**config.mk**
```make
export PLATFORM = asap7
export DESIGN_NAME = colisor_multi
export DESIGN_NICKNAME = d
export VERILOG_FILES = /design/src/rtl/colisor_multi.sv
export SDC_FILE = /design/constraint.sdc
export NUM_CORES = 1
export LEC_CHECK = 0
export BUFFER_PORTS_ARGS = -buffer_cell BUFx4_ASAP7_75t_R
export CAP_MARGIN = 10
export CORE_MARGIN = 1.5
export CORE_UTILIZATION = 59
export CORNER = BC
export DETAILED_ROUTE_END_ITERATION = 6
export GPL_TIMING_DRIVEN = 0
export MAX_ROUTING_LAYER = M5
export PLACE_DENSITY = 0.89
export SLEW_MARGIN = 20
export SYNTH_ARGS = -nofsm -noshare
export SYNTH_HDL_FRONTEND = slang
export SYNTH_SLANG_ARGS = --single-unit
```
**constraint.sdc**
```tcl
# times in ps, capacitances in fF
create_clock -name clk -period 785 [get_ports clk]
set_input_delay 196.25 -clock clk [delete_from_list [all_inputs] [get_ports clk]]
set_output_delay 196.25 -clock clk [all_outputs]
set_load 2 [all_outputs]
```
**src/rtl/colisor_multi.sv**
```systemverilog
// Shot-resolution engine: scans one fleet's ship records for a live segment at (x, y),
// writes back the struck record and tracks per-fleet live ships for game over.
module colisor_multi #(
  parameter int COORD_W = 4,
  parameter int TAM     = 10,
  parameter int SEGS    = 5,
  parameter int NAVIOS  = 12,
  parameter int NUM_JOG = 2,
  localparam int ADDR_W = (NAVIOS > 1) ? $clog2(NAVIOS) : 1,
  localparam int JOG_W  = (NUM_JOG > 1) ? $clog2(NUM_JOG) : 1,
  localparam int CNT_W  = $clog2(SEGS + 1),
  localparam int REG_W  = 3 + SEGS * (2 * COORD_W + 1) + CNT_W
) (
  input  logic               clk,
  input  logic               reset,
  input  logic               start,
  input  logic [COORD_W-1:0] x,
  input  logic [COORD_W-1:0] y,
  input  logic [JOG_W-1:0]   jogador,
  output logic               ready,
  output logic               done,
  output logic               hit,
  output logic               afundou,
  output logic [2:0]         tipo,
  output logic               invalido,
  output logic               fim_jogo,
  output logic [JOG_W-1:0]   perdedor,
  output logic [JOG_W-1:0]   mem_jog,
  output logic [ADDR_W-1:0]  mem_addr,
  output logic               mem_we,
  output logic [REG_W-1:0]   mem_wdata,
  input  logic [REG_W-1:0]   mem_rdata
);

  localparam int SEG_W  = 2 * COORD_W + 1;
  localparam int LIVE_W = $clog2(NAVIOS + 1);
  localparam logic [ADDR_W-1:0] LAST = ADDR_W'(NAVIOS - 1);

  typedef enum logic [2:0] {IDLE, LER, COMP, ESCREVE, FIM} state_t;

  state_t             state, next;
  logic [COORD_W-1:0] xr, yr;
  logic               bad_r, bad_in;
  logic               we_r, sink_r;
  logic               match;
  logic [CNT_W-1:0]   cnt;
  logic [REG_W-1:0]   new_rec;
  logic [LIVE_W-1:0]  live [NUM_JOG];

  assign ready  = (state == IDLE) && !fim_jogo;
  assign done   = (state == FIM);
  // Gating with reset keeps a write from landing on the edge that aborts ESCREVE.
  assign mem_we = we_r && !reset;
  assign bad_in = (int'(x) >= TAM) || (int'(y) >= TAM) || (int'(jogador) >= NUM_JOG);

  always_comb begin
    match   = 1'b0;
    new_rec = mem_rdata;
    for (int unsigned i = 0; i < SEGS; i++) begin
      if (!match && mem_rdata[3 + i*SEG_W + SEG_W - 1]
          && mem_rdata[3 + i*SEG_W +: COORD_W] == xr
          && mem_rdata[3 + i*SEG_W + COORD_W +: COORD_W] == yr) begin
        match = 1'b1;
        new_rec[3 + i*SEG_W + SEG_W - 1] = 1'b0;
      end
    end
    cnt = mem_rdata[REG_W-1 -: CNT_W];
    new_rec[REG_W-1 -: CNT_W] = (cnt == '0) ? cnt : cnt - CNT_W'(1);
  end

  // An out-of-range shot still spends one cycle in LER so done lands one edge later.
  always_comb begin
    next = state;
    case (state)
      IDLE:    if (start && ready) next = LER;
      LER:     next = bad_r ? FIM : COMP;
      COMP:    if (match) next = ESCREVE;
               else if (mem_addr == LAST) next = FIM;
               else next = LER;
      ESCREVE: next = FIM;
      FIM:     next = IDLE;
      default: next = IDLE;
    endcase
  end

  always_ff @(posedge clk) begin
    if (reset) begin
      state     <= IDLE;
      xr        <= '0;
      yr        <= '0;
      bad_r     <= 1'b0;
      we_r      <= 1'b0;
      sink_r    <= 1'b0;
      hit       <= 1'b0;
      afundou   <= 1'b0;
      tipo      <= '0;
      invalido  <= 1'b0;
      fim_jogo  <= 1'b0;
      perdedor  <= '0;
      mem_jog   <= '0;
      mem_addr  <= '0;
      mem_wdata <= '0;
      for (int unsigned j = 0; j < NUM_JOG; j++) live[j] <= LIVE_W'(NAVIOS);
    end else begin
      state <= next;
      we_r  <= 1'b0;
      case (state)
        IDLE: if (start && ready) begin
          xr       <= x;
          yr       <= y;
          hit      <= 1'b0;
          afundou  <= 1'b0;
          tipo     <= '0;
          invalido <= bad_in;
          bad_r    <= bad_in;
          if (!bad_in) begin
            mem_jog  <= jogador;
            mem_addr <= '0;
          end
        end
        COMP: begin
          if (match) begin
            we_r      <= 1'b1;
            mem_wdata <= new_rec;
            // Only a real 1->0 transition sinks; a saturated count never re-sinks.
            sink_r    <= (cnt == CNT_W'(1));
          end else if (mem_addr != LAST) begin
            mem_addr <= mem_addr + ADDR_W'(1);
          end
        end
        ESCREVE: begin
          hit     <= 1'b1;
          tipo    <= mem_wdata[2:0];
          afundou <= sink_r;
          if (sink_r) begin
            live[mem_jog] <= live[mem_jog] - LIVE_W'(1);
            if (live[mem_jog] == LIVE_W'(1)) begin
              fim_jogo <= 1'b1;
              perdedor <= mem_jog;
            end
          end
        end
        default: ;
      endcase
    end
  end

endmodule
```
# After elaboration in Yosys (flattened, before gate mapping)
# Memories as Yosys holds them, arrays and structs flattened. A register that Yosys moved wholly into a read port is not among the register bits.
# Cells that the tools add are included.
# W data, S select, Z words.
# word_totals
output_inout_bits	67
register_bits	77
ram_bits	8
memories	1
romBits	0
latchBits	0
# mem_list
memory	depth	width	read_ports	rd_clocked_by_memory_dff	wr	line_no	source
live	2	4	1	1	2	48	logic [LIVE_W-1:0] live [NUM_JOG];
# op_classes
n_shift	0
multipliers	0
bitwise	2
eq_ne	22
n_div	0
mux	38
reduce_logical	36
addsub	3
magnitude_cmp	2
# ops
cell	n
$eq A4 B4 Y1	10
$mux W1	22
$mux W4	5
$mux W3	6
$logic_and A1 B1 Y1	17
$pmux W3 S4	1
$ge A4 B4 Y1 const B	2
$pmux W4 S2	1
$eq A3 B1 Y1 const B	2
$eq A3 B2 Y1 const B	2
$logic_not A1 Y1	6
$logic_not A3 Y1	2
$ne A2 B2 Y1 const B	3
$pmux W3 S2	1
$reduce_and A2 Y1	3
$reduce_and A3 Y1	2
$reduce_and A5 Y1	1
$add A4 B1 Y4 const B	1
$eq A4 B1 Y1 const B	1
$eq A4 B4 Y1 const B	1
$ne A4 B4 Y1 const B	1
$pmux W1 S2	2
$reduce_bool A2 Y1	2
$reduce_or A4 Y1	1
other kinds (7)	8

# Depth between registers and ports, before layout
# Gate-level depths: netlist (run 1).
# logic_depth
ltp_word	26
ltp_mapped	10
depth_no_buf	7

# Worst setup path before layout (run 1)
# OpenSTA, ideal clock, no wires.
# synth_path
path_kind	in2out
start	input port reset
end	output port mem_we
path_slack_ps	322.6
t_arrival_ps	266.2
n_path_buf	2
t_required_ps	588.8
cell_stages	3
path_cell_list	BUFx2 BUFx2 NOR2x1
# synth_between
elab_chain_len	2
# synth_rtl
item	line_no	source
start: declaration	15	input logic reset,
$logic_not A1 Y1	53	assign mem_we = we_r && !reset;
$logic_and A1 B1 Y1	53	
end: declaration	30	output logic mem_we,
# No other way between the ends.

# Worst setup path after layout (run 1)
# Ends and elaborated chain as after synthesis.

==> impl_metrics.py, run 1 <==
metrics = {
    "timing": {
        "tightest_slew_ps": 50.6,
        "slew_headroom_pct": 84.2,
        "tns_ps": 0,
        "finalHoldViolCount": 0,
        "finalMaxSlewViolations": 0,
        "period_needed_ps": 509,
        "setup_viol": 0,
        "holdWs_ps": 41.2,
        "clock.fmax_mhz": 1970,
        "finClkSkew_ps": 4.62,
        "fin_crit_sh_pct": 64.8,
        "rsz0062_at_grt": "false",
    },
    "clock_tree": {
        "cts_inserted_buffers": 9,
        "clk_path_buf_depth": 2,
        "postCtsSetupBuffers": 0,
        "clk_pin_slew_ps": 30,
        "cts_tree": "built",
        "clock_tree.root_cell": "BUFx2",
        "clock_latency_ps": 49,
        "cts_max_level": 3,
        "cts-hold-fix-buffers": 0,
        "cts_resized": 0,
        "cts_sinks": 86,
    },
    "global_route": {
        "track_usage_pct": 13.3,
        "grt_pass1_vias": 4879,
        "grt_max_degree": 14,
        "grt_pass1_wl_um": 2380,
        "gr-total-overflow": 0,
    },
    "finish": {
        "fin_area_um2": 82.3,
        "syn_to_final_growth_pct": 26.0,
        "final_nets": 712,
        "final_common_cell": "BUFx4",
        "layout-drive-gt1-share_pct": 47.2,
        "utilization_pct": 76.5,
        "num_antenna_cells": 0,
        "final_cell_mix": "BUFx4, DFFHQNx1, INVx1",
    },
    "logic_synthesis": {
        "ys_ff_latch": 86,
        "synth_top_area_share_pct": 38.4,
        "synth_largest_area_cell": "DFFHQNx1",
        "ys_seq_area_share_pct": 38.4,
        "ys.flop_type": "DFFHQNx1",
        "syn_area_per_cell_um2": 0.128,
        "synth.distinct_cells": 35,
        "synth.area.top_cells": "DFFHQNx1, OA211x2, NAND2x1",
        "synthArstFlopShare_pct": 0,
        "syn_area_um2": 65.3,
        "netlist_instances": 509,
        "syn_nets": 572,
        "synth_warnings": 1,
    },
    "setup_path": {
        "critical_path_class": "input pin to primary output",
        "arrival_ps": 312,
        "start_kind": "input pin",
        "cp-end-kind": "primary output",
        "crit_required_ps": 589,
        "critPathMaxFanout": 10,
    },
    "die": {
        "ios": 130,
        "core_area_um2": 107,
        "initial_core_util_pct": 60.7,
        "rows": 38,
        "die_h_um": 13.5,
        "die_x_um": 13.5,
        "die_area_um2": 183,
    },
    "detailed_routing": {
        "ant_nets": 0,
        "m4_length_um": 177,
        "drt_pass1_iterations": 4,
        "highest_layer": "M5",
        "drt_wl_total_um": 1550,
        "vias": 5131,
        "via_per_inst": 7.03,
        "drt_iter0_markers": 135,
        "wl_m2_um": 548,
        "drc": 0,
        "wl_m3_um": 743,
        "wl_per_cell_um": 2.12,
    },
    "pwr": {
        "p_leak_uw": 0.0587,
        "powerDensity_nw_per_um2": 4270,
        "finalPower_uw": 351,
        "ir_drop_mv": 1.89,
    },
    "placement": {
        "placed_area_um2": 80.7,
        "dp_hpwl_um": 1230,
        "place_congestion": 0.638,
        "port_buffers": 129,
    },
    "min_path": {
        "hp-class": "register to register",
    },
    "job": {
        "max_cap_violations": 0,
    },
    "status": {
        "status": "completed",
    },
}
==> power breakdown <==
part           internal, uW  switching [uW]
clock                  43.0            56.4
sequential              170            2.16
combinational          44.9            34.6
==> cells in the mapped netlist (all sizes together) (2+ instances only) <==
cell type,count
DFFHQN,86
INV,84
NAND2,65
OA211,59
BUF,35
XNOR2,28
AND3,24
AO21,17
OR3,16
AND2,13
AOI21,11
OA21,10
NOR2,9
OR4,9
XOR2,8
AND4,7
OAI21,6
OR2,4
OAI22,3
OR5,3
AND5,2
AO221,2
NAND3,2
==> final cells by class <==
| class | instances | area, um2 |
|---|---|---|
| sequential | 86 | 25.1 |
| clock buffer | 15 | 1.50 |
| timing repair buffer | 129 | 13.2 |
| inverter | 84 | 3.67 |
| multi-input combinational | 304 | 33.0 |
| buffer | 35 | 3.57 |
| clock inverter | 1 | 0.102 |
| fill | 530 | 25.2 |
| tap | 76 | 2.22 |
==> stage by stage <==
stage	worst slack, ps	std cells
floorplan	323	509
global placement	278	714
detailed placement	278	714
CTS	278	730
global route	272	730
finish	276	730
==> cells by family (layout without fill, tap and decap cells) <==
family / count (synthesis) / count (layout) / share of synthesized area [%]
compound gates: 113 / 113 / 19.9
xor+xnor: 36 / 36 / 8.84
buf+inv: 119 / 264 / 11.1
flops: 86 / 86 / 38.4
simple gates: 155 / 155 / 21.7
==> worst max-delay path, cell delays in order <==
cell	delay, ps
BUFx4	16
BUFx2	26
BUFx2	38
NOR2x1	12
BUFx4	21
==> metal layers <==
| metal | GRT usage (%) | vias up |
|---|---|---|
| M3 | 20.5 | 410 |
| M1 | - | 1970 |
| M2 | 21.7 | 2670 |
| M4 | 3.87 | 81 |
| M7 | - | - |
| M5 | 3.80 | 0 |
| M6 | - | 0 |
==> flip-flops by register name, indices dropped and copies added, names as in the netlist, 3 cells and up, named ones only <==
name	flops
tipo	3
mem_addr	4
live	8
xr	4
yr	4
state	3
mem_wdata	51
==> final timing paths <==
path	startpoint	endpoint	slack (ps)	cells past startpoint
worst max register to register	yr[1]$_SDFFE_PP0P_	mem_wdata[32]$_SDFFE_PP0P_	511	10
worst min register to register	fim_jogo$_SDFFE_PP0P_	fim_jogo$_SDFFE_PP0P_	41	1
worst min-delay path	fim_jogo$_SDFFE_PP0P_	fim_jogo$_SDFFE_PP0P_	41	1
worst max-delay path	reset	mem_we	276	5
Power figures use the tool's default switching activity.
==> run 2, diff against run 1 <==
--- a/config.mk
+++ b/config.mk
@@ -5,15 +5,16 @@
 export SDC_FILE = /design/constraint.sdc
 export NUM_CORES = 1
 export LEC_CHECK = 0
+export ABC_AREA = 1
 export BUFFER_PORTS_ARGS = -buffer_cell BUFx4_ASAP7_75t_R
 export CAP_MARGIN = 10
 export CORE_MARGIN = 1.5
-export CORE_UTILIZATION = 59
+export CORE_UTILIZATION = 50
 export CORNER = BC
 export DETAILED_ROUTE_END_ITERATION = 6
 export GPL_TIMING_DRIVEN = 0
 export MAX_ROUTING_LAYER = M5
-export PLACE_DENSITY = 0.89
+export PLACE_DENSITY = 0.8
 export SLEW_MARGIN = 20
 export SYNTH_ARGS = -nofsm -noshare
 export SYNTH_HDL_FRONTEND = slang
==> constraint.sdc (replaced) <==
# times in ps, capacitances in fF
create_clock -name clk -period 450 [get_ports clk]
set_input_delay 112.5 -clock clk [delete_from_list [all_inputs] [get_ports clk]]
set_output_delay 112.5 -clock clk [all_outputs]
set_load 2 [all_outputs]
==> impl_metrics.py, run 2 <==
metrics = {
    "pwr": {
        "p_comb_share_pct": 26.5,
        "pwr-share-clk_pct": 29.7,
        "powerDensity_nw_per_um2": 7730,
        "internal_power_uw": 491,
        "p_sw_uw": 201,
        "p_seq_share_pct": 43.8,
        "ir_drop_mv": 3.34,
        "swShare_pct": 29.0,
        "p_leak_uw": 0.0602,
    },
    "clock_tree": {
        "cts_tree": "built",
        "cts-hold-fix-buffers": 0,
        "postCtsSetupBuffers": 0,
        "clock_latency_ps": 48,
        "clk_path_buf_depth": 2,
        "cts_resized": 0,
        "clk_pin_slew_ps": 18,
        "cts_sinks": 86,
        "clock_tree.root_cell": "BUFx4",
        "cts_max_level": 3,
        "cts_inserted_buffers": 9,
    },
    "die": {
        "rows": 43,
        "die_x_um": 15.0,
        "die_area_um2": 225,
        "initial_core_util_pct": 51.9,
        "core_area_um2": 139,
        "die_h_um": 15.0,
        "ios": 130,
    },
    "detailed_routing": {
        "drt_iter0_markers": 68,
        "drt_wl_total_um": 1580,
        "wl_per_cell_um": 2.02,
        "vias": 5067,
        "ant_nets": 0,
        "via_per_inst": 6.48,
        "drt_pass1_iterations": 2,
        "drc": 0,
    },
    "global_route": {
        "gr-total-overflow": 0,
        "grt_pass1_vias": 5043,
        "grt_util_m4_pct": 4.49,
        "track_usage_pct": 11.4,
        "top_usage_layer": "M2",
        "grt_pass1_wl_um": 2510,
        "grt_max_degree": 14,
        "use_m2_pct": 18.0,
        "grt_use_m3_pct": 16.4,
    },
    "logic_synthesis": {
        "syn_area_per_cell_um2": 0.131,
        "synth_top_area_share_pct": 34.9,
        "ys.flop_type": "DFFHQNx1",
        "syn_nets": 614,
        "synthTopCellsByCount": "INVx1, DFFHQNx1, OAI21x1",
        "synth.area.top_cells": "DFFHQNx1, OAI21x1, AOI21x1",
        "ys_seq_area_share_pct": 34.9,
        "syn_area_um2": 71.9,
        "synth.most_common_cell": "INVx1",
        "synth_largest_area_cell": "DFFHQNx1",
        "ys_ff_latch": 86,
        "netlist_instances": 551,
        "synthArstFlopShare_pct": 0,
        "synth_warnings": 1,
        "synth.distinct_cells": 38,
    },
    "setup_path": {
        "critical_path_class": "input pin to primary output",
        "cp-end-kind": "primary output",
        "start_kind": "input pin",
        "arrival_ps": 226,
        "critPathMaxFanout": 10,
        "crit_required_ps": 338,
    },
    "finish": {
        "fill_cells": 737,
        "final_nets": 754,
        "syn_to_final_growth_pct": 24.6,
        "layout-drive-gt1-share_pct": 34.8,
        "largest_reg_flops": 51,
        "top_register": "mem_wdata",
        "utilization_pct": 64.7,
        "final_cell_mix": "BUFx4, INVx1, DFFHQNx1",
        "fin_area_um2": 89.6,
        "final_common_cell": "BUFx4",
        "num_antenna_cells": 0,
        "instances_no_fill": 782,
        "largestRegisters": "mem_wdata: 51 flops, live: 8 flops",
    },
    "placement": {
        "dp_hpwl_um": 1310,
        "port_buffers": 129,
        "dp.cells": 766,
        "place_congestion": 0.594,
        "placed_area_um2": 87.6,
    },
    "status": {
        "status": "completed",
    },
    "timing": {
        "clock.fmax_mhz": 2950,
        "finalMaxSlewViolations": 0,
        "period_needed_ps": 338,
        "fin_crit_sh_pct": 75.2,
        "finClkSkew_ps": 3.19,
        "setup_viol": 0,
        "slew_headroom_pct": 82.4,
        "tightest_slew_ps": 56.2,
        "rsz0062_at_grt": "false",
        "tns_ps": 0,
        "holdWs_ps": 36.1,
        "finalHoldViolCount": 0,
    },
    "min_path": {
        "hp-class": "register to register",
    },
    "job": {
        "max_cap_violations": 0,
    },
}
-- run 2: cell types whose count changed after synthesis, sizes merged, moves of 8 or more --
cell   before  now
INV        84  107
OR4         9    1
OA211      59    5
AOI21      11   51
OAI21       6   57
NOR2        9   43
NAND2      65   31
AOI22       0    9
OR3        16    2
NAND3       2   20
XOR2        8   18
XNOR2      28    6
-- run 2: cells by family after synthesis --
| group | share of synthesized area [%] |
|---|---|
| simple gates | 20.8 |
| xor+xnor | 5.47 |
| compound gates | 26.4 |
| flops | 34.9 |
| buf+inv | 12.4 |
-- run 2: layout make-up --
class	instances	area, um2	area share [%]
clock buffers	15	1.92	2.15
repair buffers	129	13.2	14.7
multi-input cells	328	37.9	42.3
well taps	86	2.51	2.80
plain buffers	30	4.21	4.70
flip-flops and latches	86	25.1	28.0
inverters	107	4.72	5.27
clock inverters	1	0.0729	0.0814
-- run 2: metal layers --
metal	vias to the layer above	routed length (um)
M1	2038	-
M2	2646	589
M3	312	707
M4	71	184
M5	0	102
M6	0	0
M7	-	0
-- run 2: power by group through the flow --
stage,logic [uW],clock network [uW],registers [uW]
after floorplan,138,0,314
after global placement,181,0,315
after detailed placement,183,0,315
after CTS,183,207,303
after global routing,191,216,303
final,183,205,303
-- run 2: worst paths after layout --
path | from | endpoint | slack (ps) | depth (start not counted)
max | reset | mem_we | 112 | 5
min | mem_wdata[0]$_SDFFE_PP0P_ | mem_wdata[0]$_SDFFE_PP0P_ | 36 | 1
max reg2reg | yr[1]$_SDFFE_PP0P_ | mem_wdata[20]$_SDFFE_PP0P_ | 208 | 10
min reg2reg | mem_wdata[0]$_SDFFE_PP0P_ | mem_wdata[0]$_SDFFE_PP0P_ | 36 | 1
-- run 2: through the flow --
stage / worst slack (ps) / total power (uW)
after detailed placement: 112 / 498
final: 112 / 692
after floorplan: 158 / 453
after CTS: 112 / 694
after global routing: 108 / 710
after global placement: 112 / 496
-- run 2: critical path, stage by stage --
cell    delay, ps
BUFx4          17
BUFx2          25
BUFx2          35
NOR2x1         11
BUFx4          21
==> run 3, diff against run 2 <==
--- a/config.mk
+++ b/config.mk
@@ -9,12 +9,12 @@
 export BUFFER_PORTS_ARGS = -buffer_cell BUFx4_ASAP7_75t_R
 export CAP_MARGIN = 10
 export CORE_MARGIN = 1.5
-export CORE_UTILIZATION = 50
+export CORE_UTILIZATION = 55
 export CORNER = BC
 export DETAILED_ROUTE_END_ITERATION = 6
 export GPL_TIMING_DRIVEN = 0
 export MAX_ROUTING_LAYER = M5
-export PLACE_DENSITY = 0.8
+export PLACE_DENSITY = 0.83
 export SLEW_MARGIN = 20
 export SYNTH_ARGS = -nofsm -noshare
 export SYNTH_HDL_FRONTEND = slang
==> constraint.sdc (replaced) <==
# times in ps, capacitances in fF
create_clock -name clk -period 330 [get_ports clk]
set_input_delay 82.5 -clock clk [delete_from_list [all_inputs] [get_ports clk]]
set_output_delay 82.5 -clock clk [all_outputs]
set_load 2 [all_outputs]
==> impl_metrics.py, run 3 (synthesis results as in run 2) <==
metrics = {
    "status": {
        "status": "completed",
    },
    "detailed_routing": {
        "wl_m3_um": 717,
        "wl_per_cell_um": 2.00,
        "m4_length_um": 170,
        "vias": 5065,
        "ant_nets": 0,
        "drt_wl_total_um": 1550,
        "drt_pass1_iterations": 4,
        "drc": 0,
        "via_per_inst": 6.52,
        "drt_iter0_markers": 73,
        "wl_m2_um": 569,
    },
    "setup_path": {
        "critPathLaunch": "reset",
        "slowest_stage": "BUFx2",
        "slowest_delay_ps": 35,
        "cp-end-kind": "primary output",
        "arrival_ps": 196,
        "reg2reg_from": "xr[1]$_SDFFE_PP0P_",
        "start_kind": "input pin",
        "crit_required_ps": 248,
        "critPathMaxFanout": 10,
        "cp_cell_sequence": "BUFx4 -> BUFx2 -> BUFx2 -> NOR2x1 -> BUFx4",
        "critical_path_class": "input pin to primary output",
    },
    "clock_tree": {
        "clock_tree.root_cell": "BUFx4",
        "clock_latency_ps": 49,
        "cts_tree": "built",
        "clk_path_buf_depth": 2,
        "cts_sinks": 86,
        "clk_pin_slew_ps": 19,
        "cts_resized": 0,
        "cts_inserted_buffers": 9,
        "cts_max_level": 3,
        "postCtsSetupBuffers": 0,
        "cts-hold-fix-buffers": 0,
    },
    "die": {
        "initial_core_util_pct": 57.0,
        "die_area_um2": 208,
        "core_area_um2": 126,
        "rows": 41,
        "die_x_um": 14.4,
        "die_h_um": 14.4,
        "ios": 130,
    },
    "pwr": {
        "p_leak_uw": 0.0606,
        "ir_drop_mv": 4.47,
        "powerDensity_nw_per_um2": 10900,
    },
    "timing": {
        "finalHoldViolCount": 0,
        "holdWs_ps": 36.1,
        "slew_headroom_pct": 82.3,
        "tightest_slew_ps": 56.8,
        "tns_ps": 0,
        "finClkSkew_ps": 3.32,
        "finalMaxSlewViolations": 0,
        "rsz0062_at_grt": "false",
        "fin_crit_sh_pct": 84.4,
        "setup_viol": 0,
        "period_needed_ps": 279,
        "clock.fmax_mhz": 3590,
    },
    "finish": {
        "final_nets": 754,
        "layout-drive-gt1-share_pct": 34.7,
        "num_antenna_cells": 0,
        "final_common_cell": "BUFx4",
        "final_cell_mix": "BUFx4, INVx1, DFFHQNx1",
        "regArea_um2": 25.1,
        "top_register": "mem_wdata",
        "largest_reg_flops": 51,
        "fill_cells": 652,
        "fin_area_um2": 89.8,
        "syn_to_final_growth_pct": 24.8,
        "largestRegisters": "mem_wdata: 51 flops, live: 8 flops",
        "multi_input_area_um2": 37.9,
    },
    "min_path": {
        "hp-class": "register to register",
        "min_from": "mem_wdata[1]$_SDFFE_PP0P_",
    },
    "global_route": {
        "grt_pass1_wl_um": 2470,
        "track_usage_pct": 12.1,
        "grt_max_degree": 14,
        "gr-total-overflow": 0,
        "grt_pass1_vias": 5102,
    },
    "placement": {
        "place_congestion": 0.588,
        "dp_hpwl_um": 1270,
        "placed_area_um2": 87.5,
        "port_buffers": 129,
    },
    "job": {
        "max_cap_violations": 0,
    },
}
==> run 3: cell types whose count changed in the layout (fill, tap and decap cells not counted) <==
cell,delta
INVx3,-1
BUFx2,-1
BUFx24,+1
==> run 3: final timing paths <==
check / end / slack, ps / depth (start not counted)
min reg2reg: mem_wdata[1]$_SDFFE_PP0P_ / 36 / 1
max: mem_we / 51 / 5
max reg2reg: mem_wdata[24]$_SDFFE_PP0P_ / 86 / 11
min: mem_wdata[1]$_SDFFE_PP0P_ / 36 / 1
==> run 3: cell type report <==
type | instances | area share [%]
Multi-Input combinational cell | 328 | 42.2
Sequential cell | 86 | 27.9
Timing Repair Buffer | 129 | 14.7
Inverter | 107 | 5.26
Buffer | 30 | 4.69
Tap cell | 82 | 2.66
Clock buffer | 15 | 2.55
==> run 3: metal layers <==
layer / vias up / track usage (%) / part of all wire, %
M5: 0 / 4.52 / 6.0
M1: 2035 / - / -
M7: - / - / 0
M3: 268 / 17.8 / 46
M6: 0 / - / 0
M4: 73 / 4.32 / 11
M2: 2689 / 19.3 / 37
==> run 3: where the power goes <==
group / switching (uW) / leakage [uW] / internal (uW)
registers: 7.53 / 0.0140 / 406
clock network: 137 / 0.00200 / 181
logic: 131 / 0.0446 / 118
total: 276 / 0.0606 / 705
==> run 3: critical path, delay by kind of cell <==
family                 cells  cell delay (ps)
buffers and inverters      4               98
and+or+nand+nor            1               11
==> run 3: through the flow <==
| step | setup slack (ps) | cells | utilization, % | total power, uW |
|---|---|---|---|---|
| 5_1_grt | 48.1 | 777 | 71.2 | 1010 |
| 3_3_place_gp | 45.4 | 762 | 69.3 | 676 |
| 4_1_cts | 52.1 | 777 | 71.2 | 983 |
| 2_1_floorplan | 77.6 | 551 | - | 617 |
| 6_report | 51.3 | 777 | 71.2 | 981 |
| 3_5_place_dp | 42.8 | 762 | 69.3 | 678 |
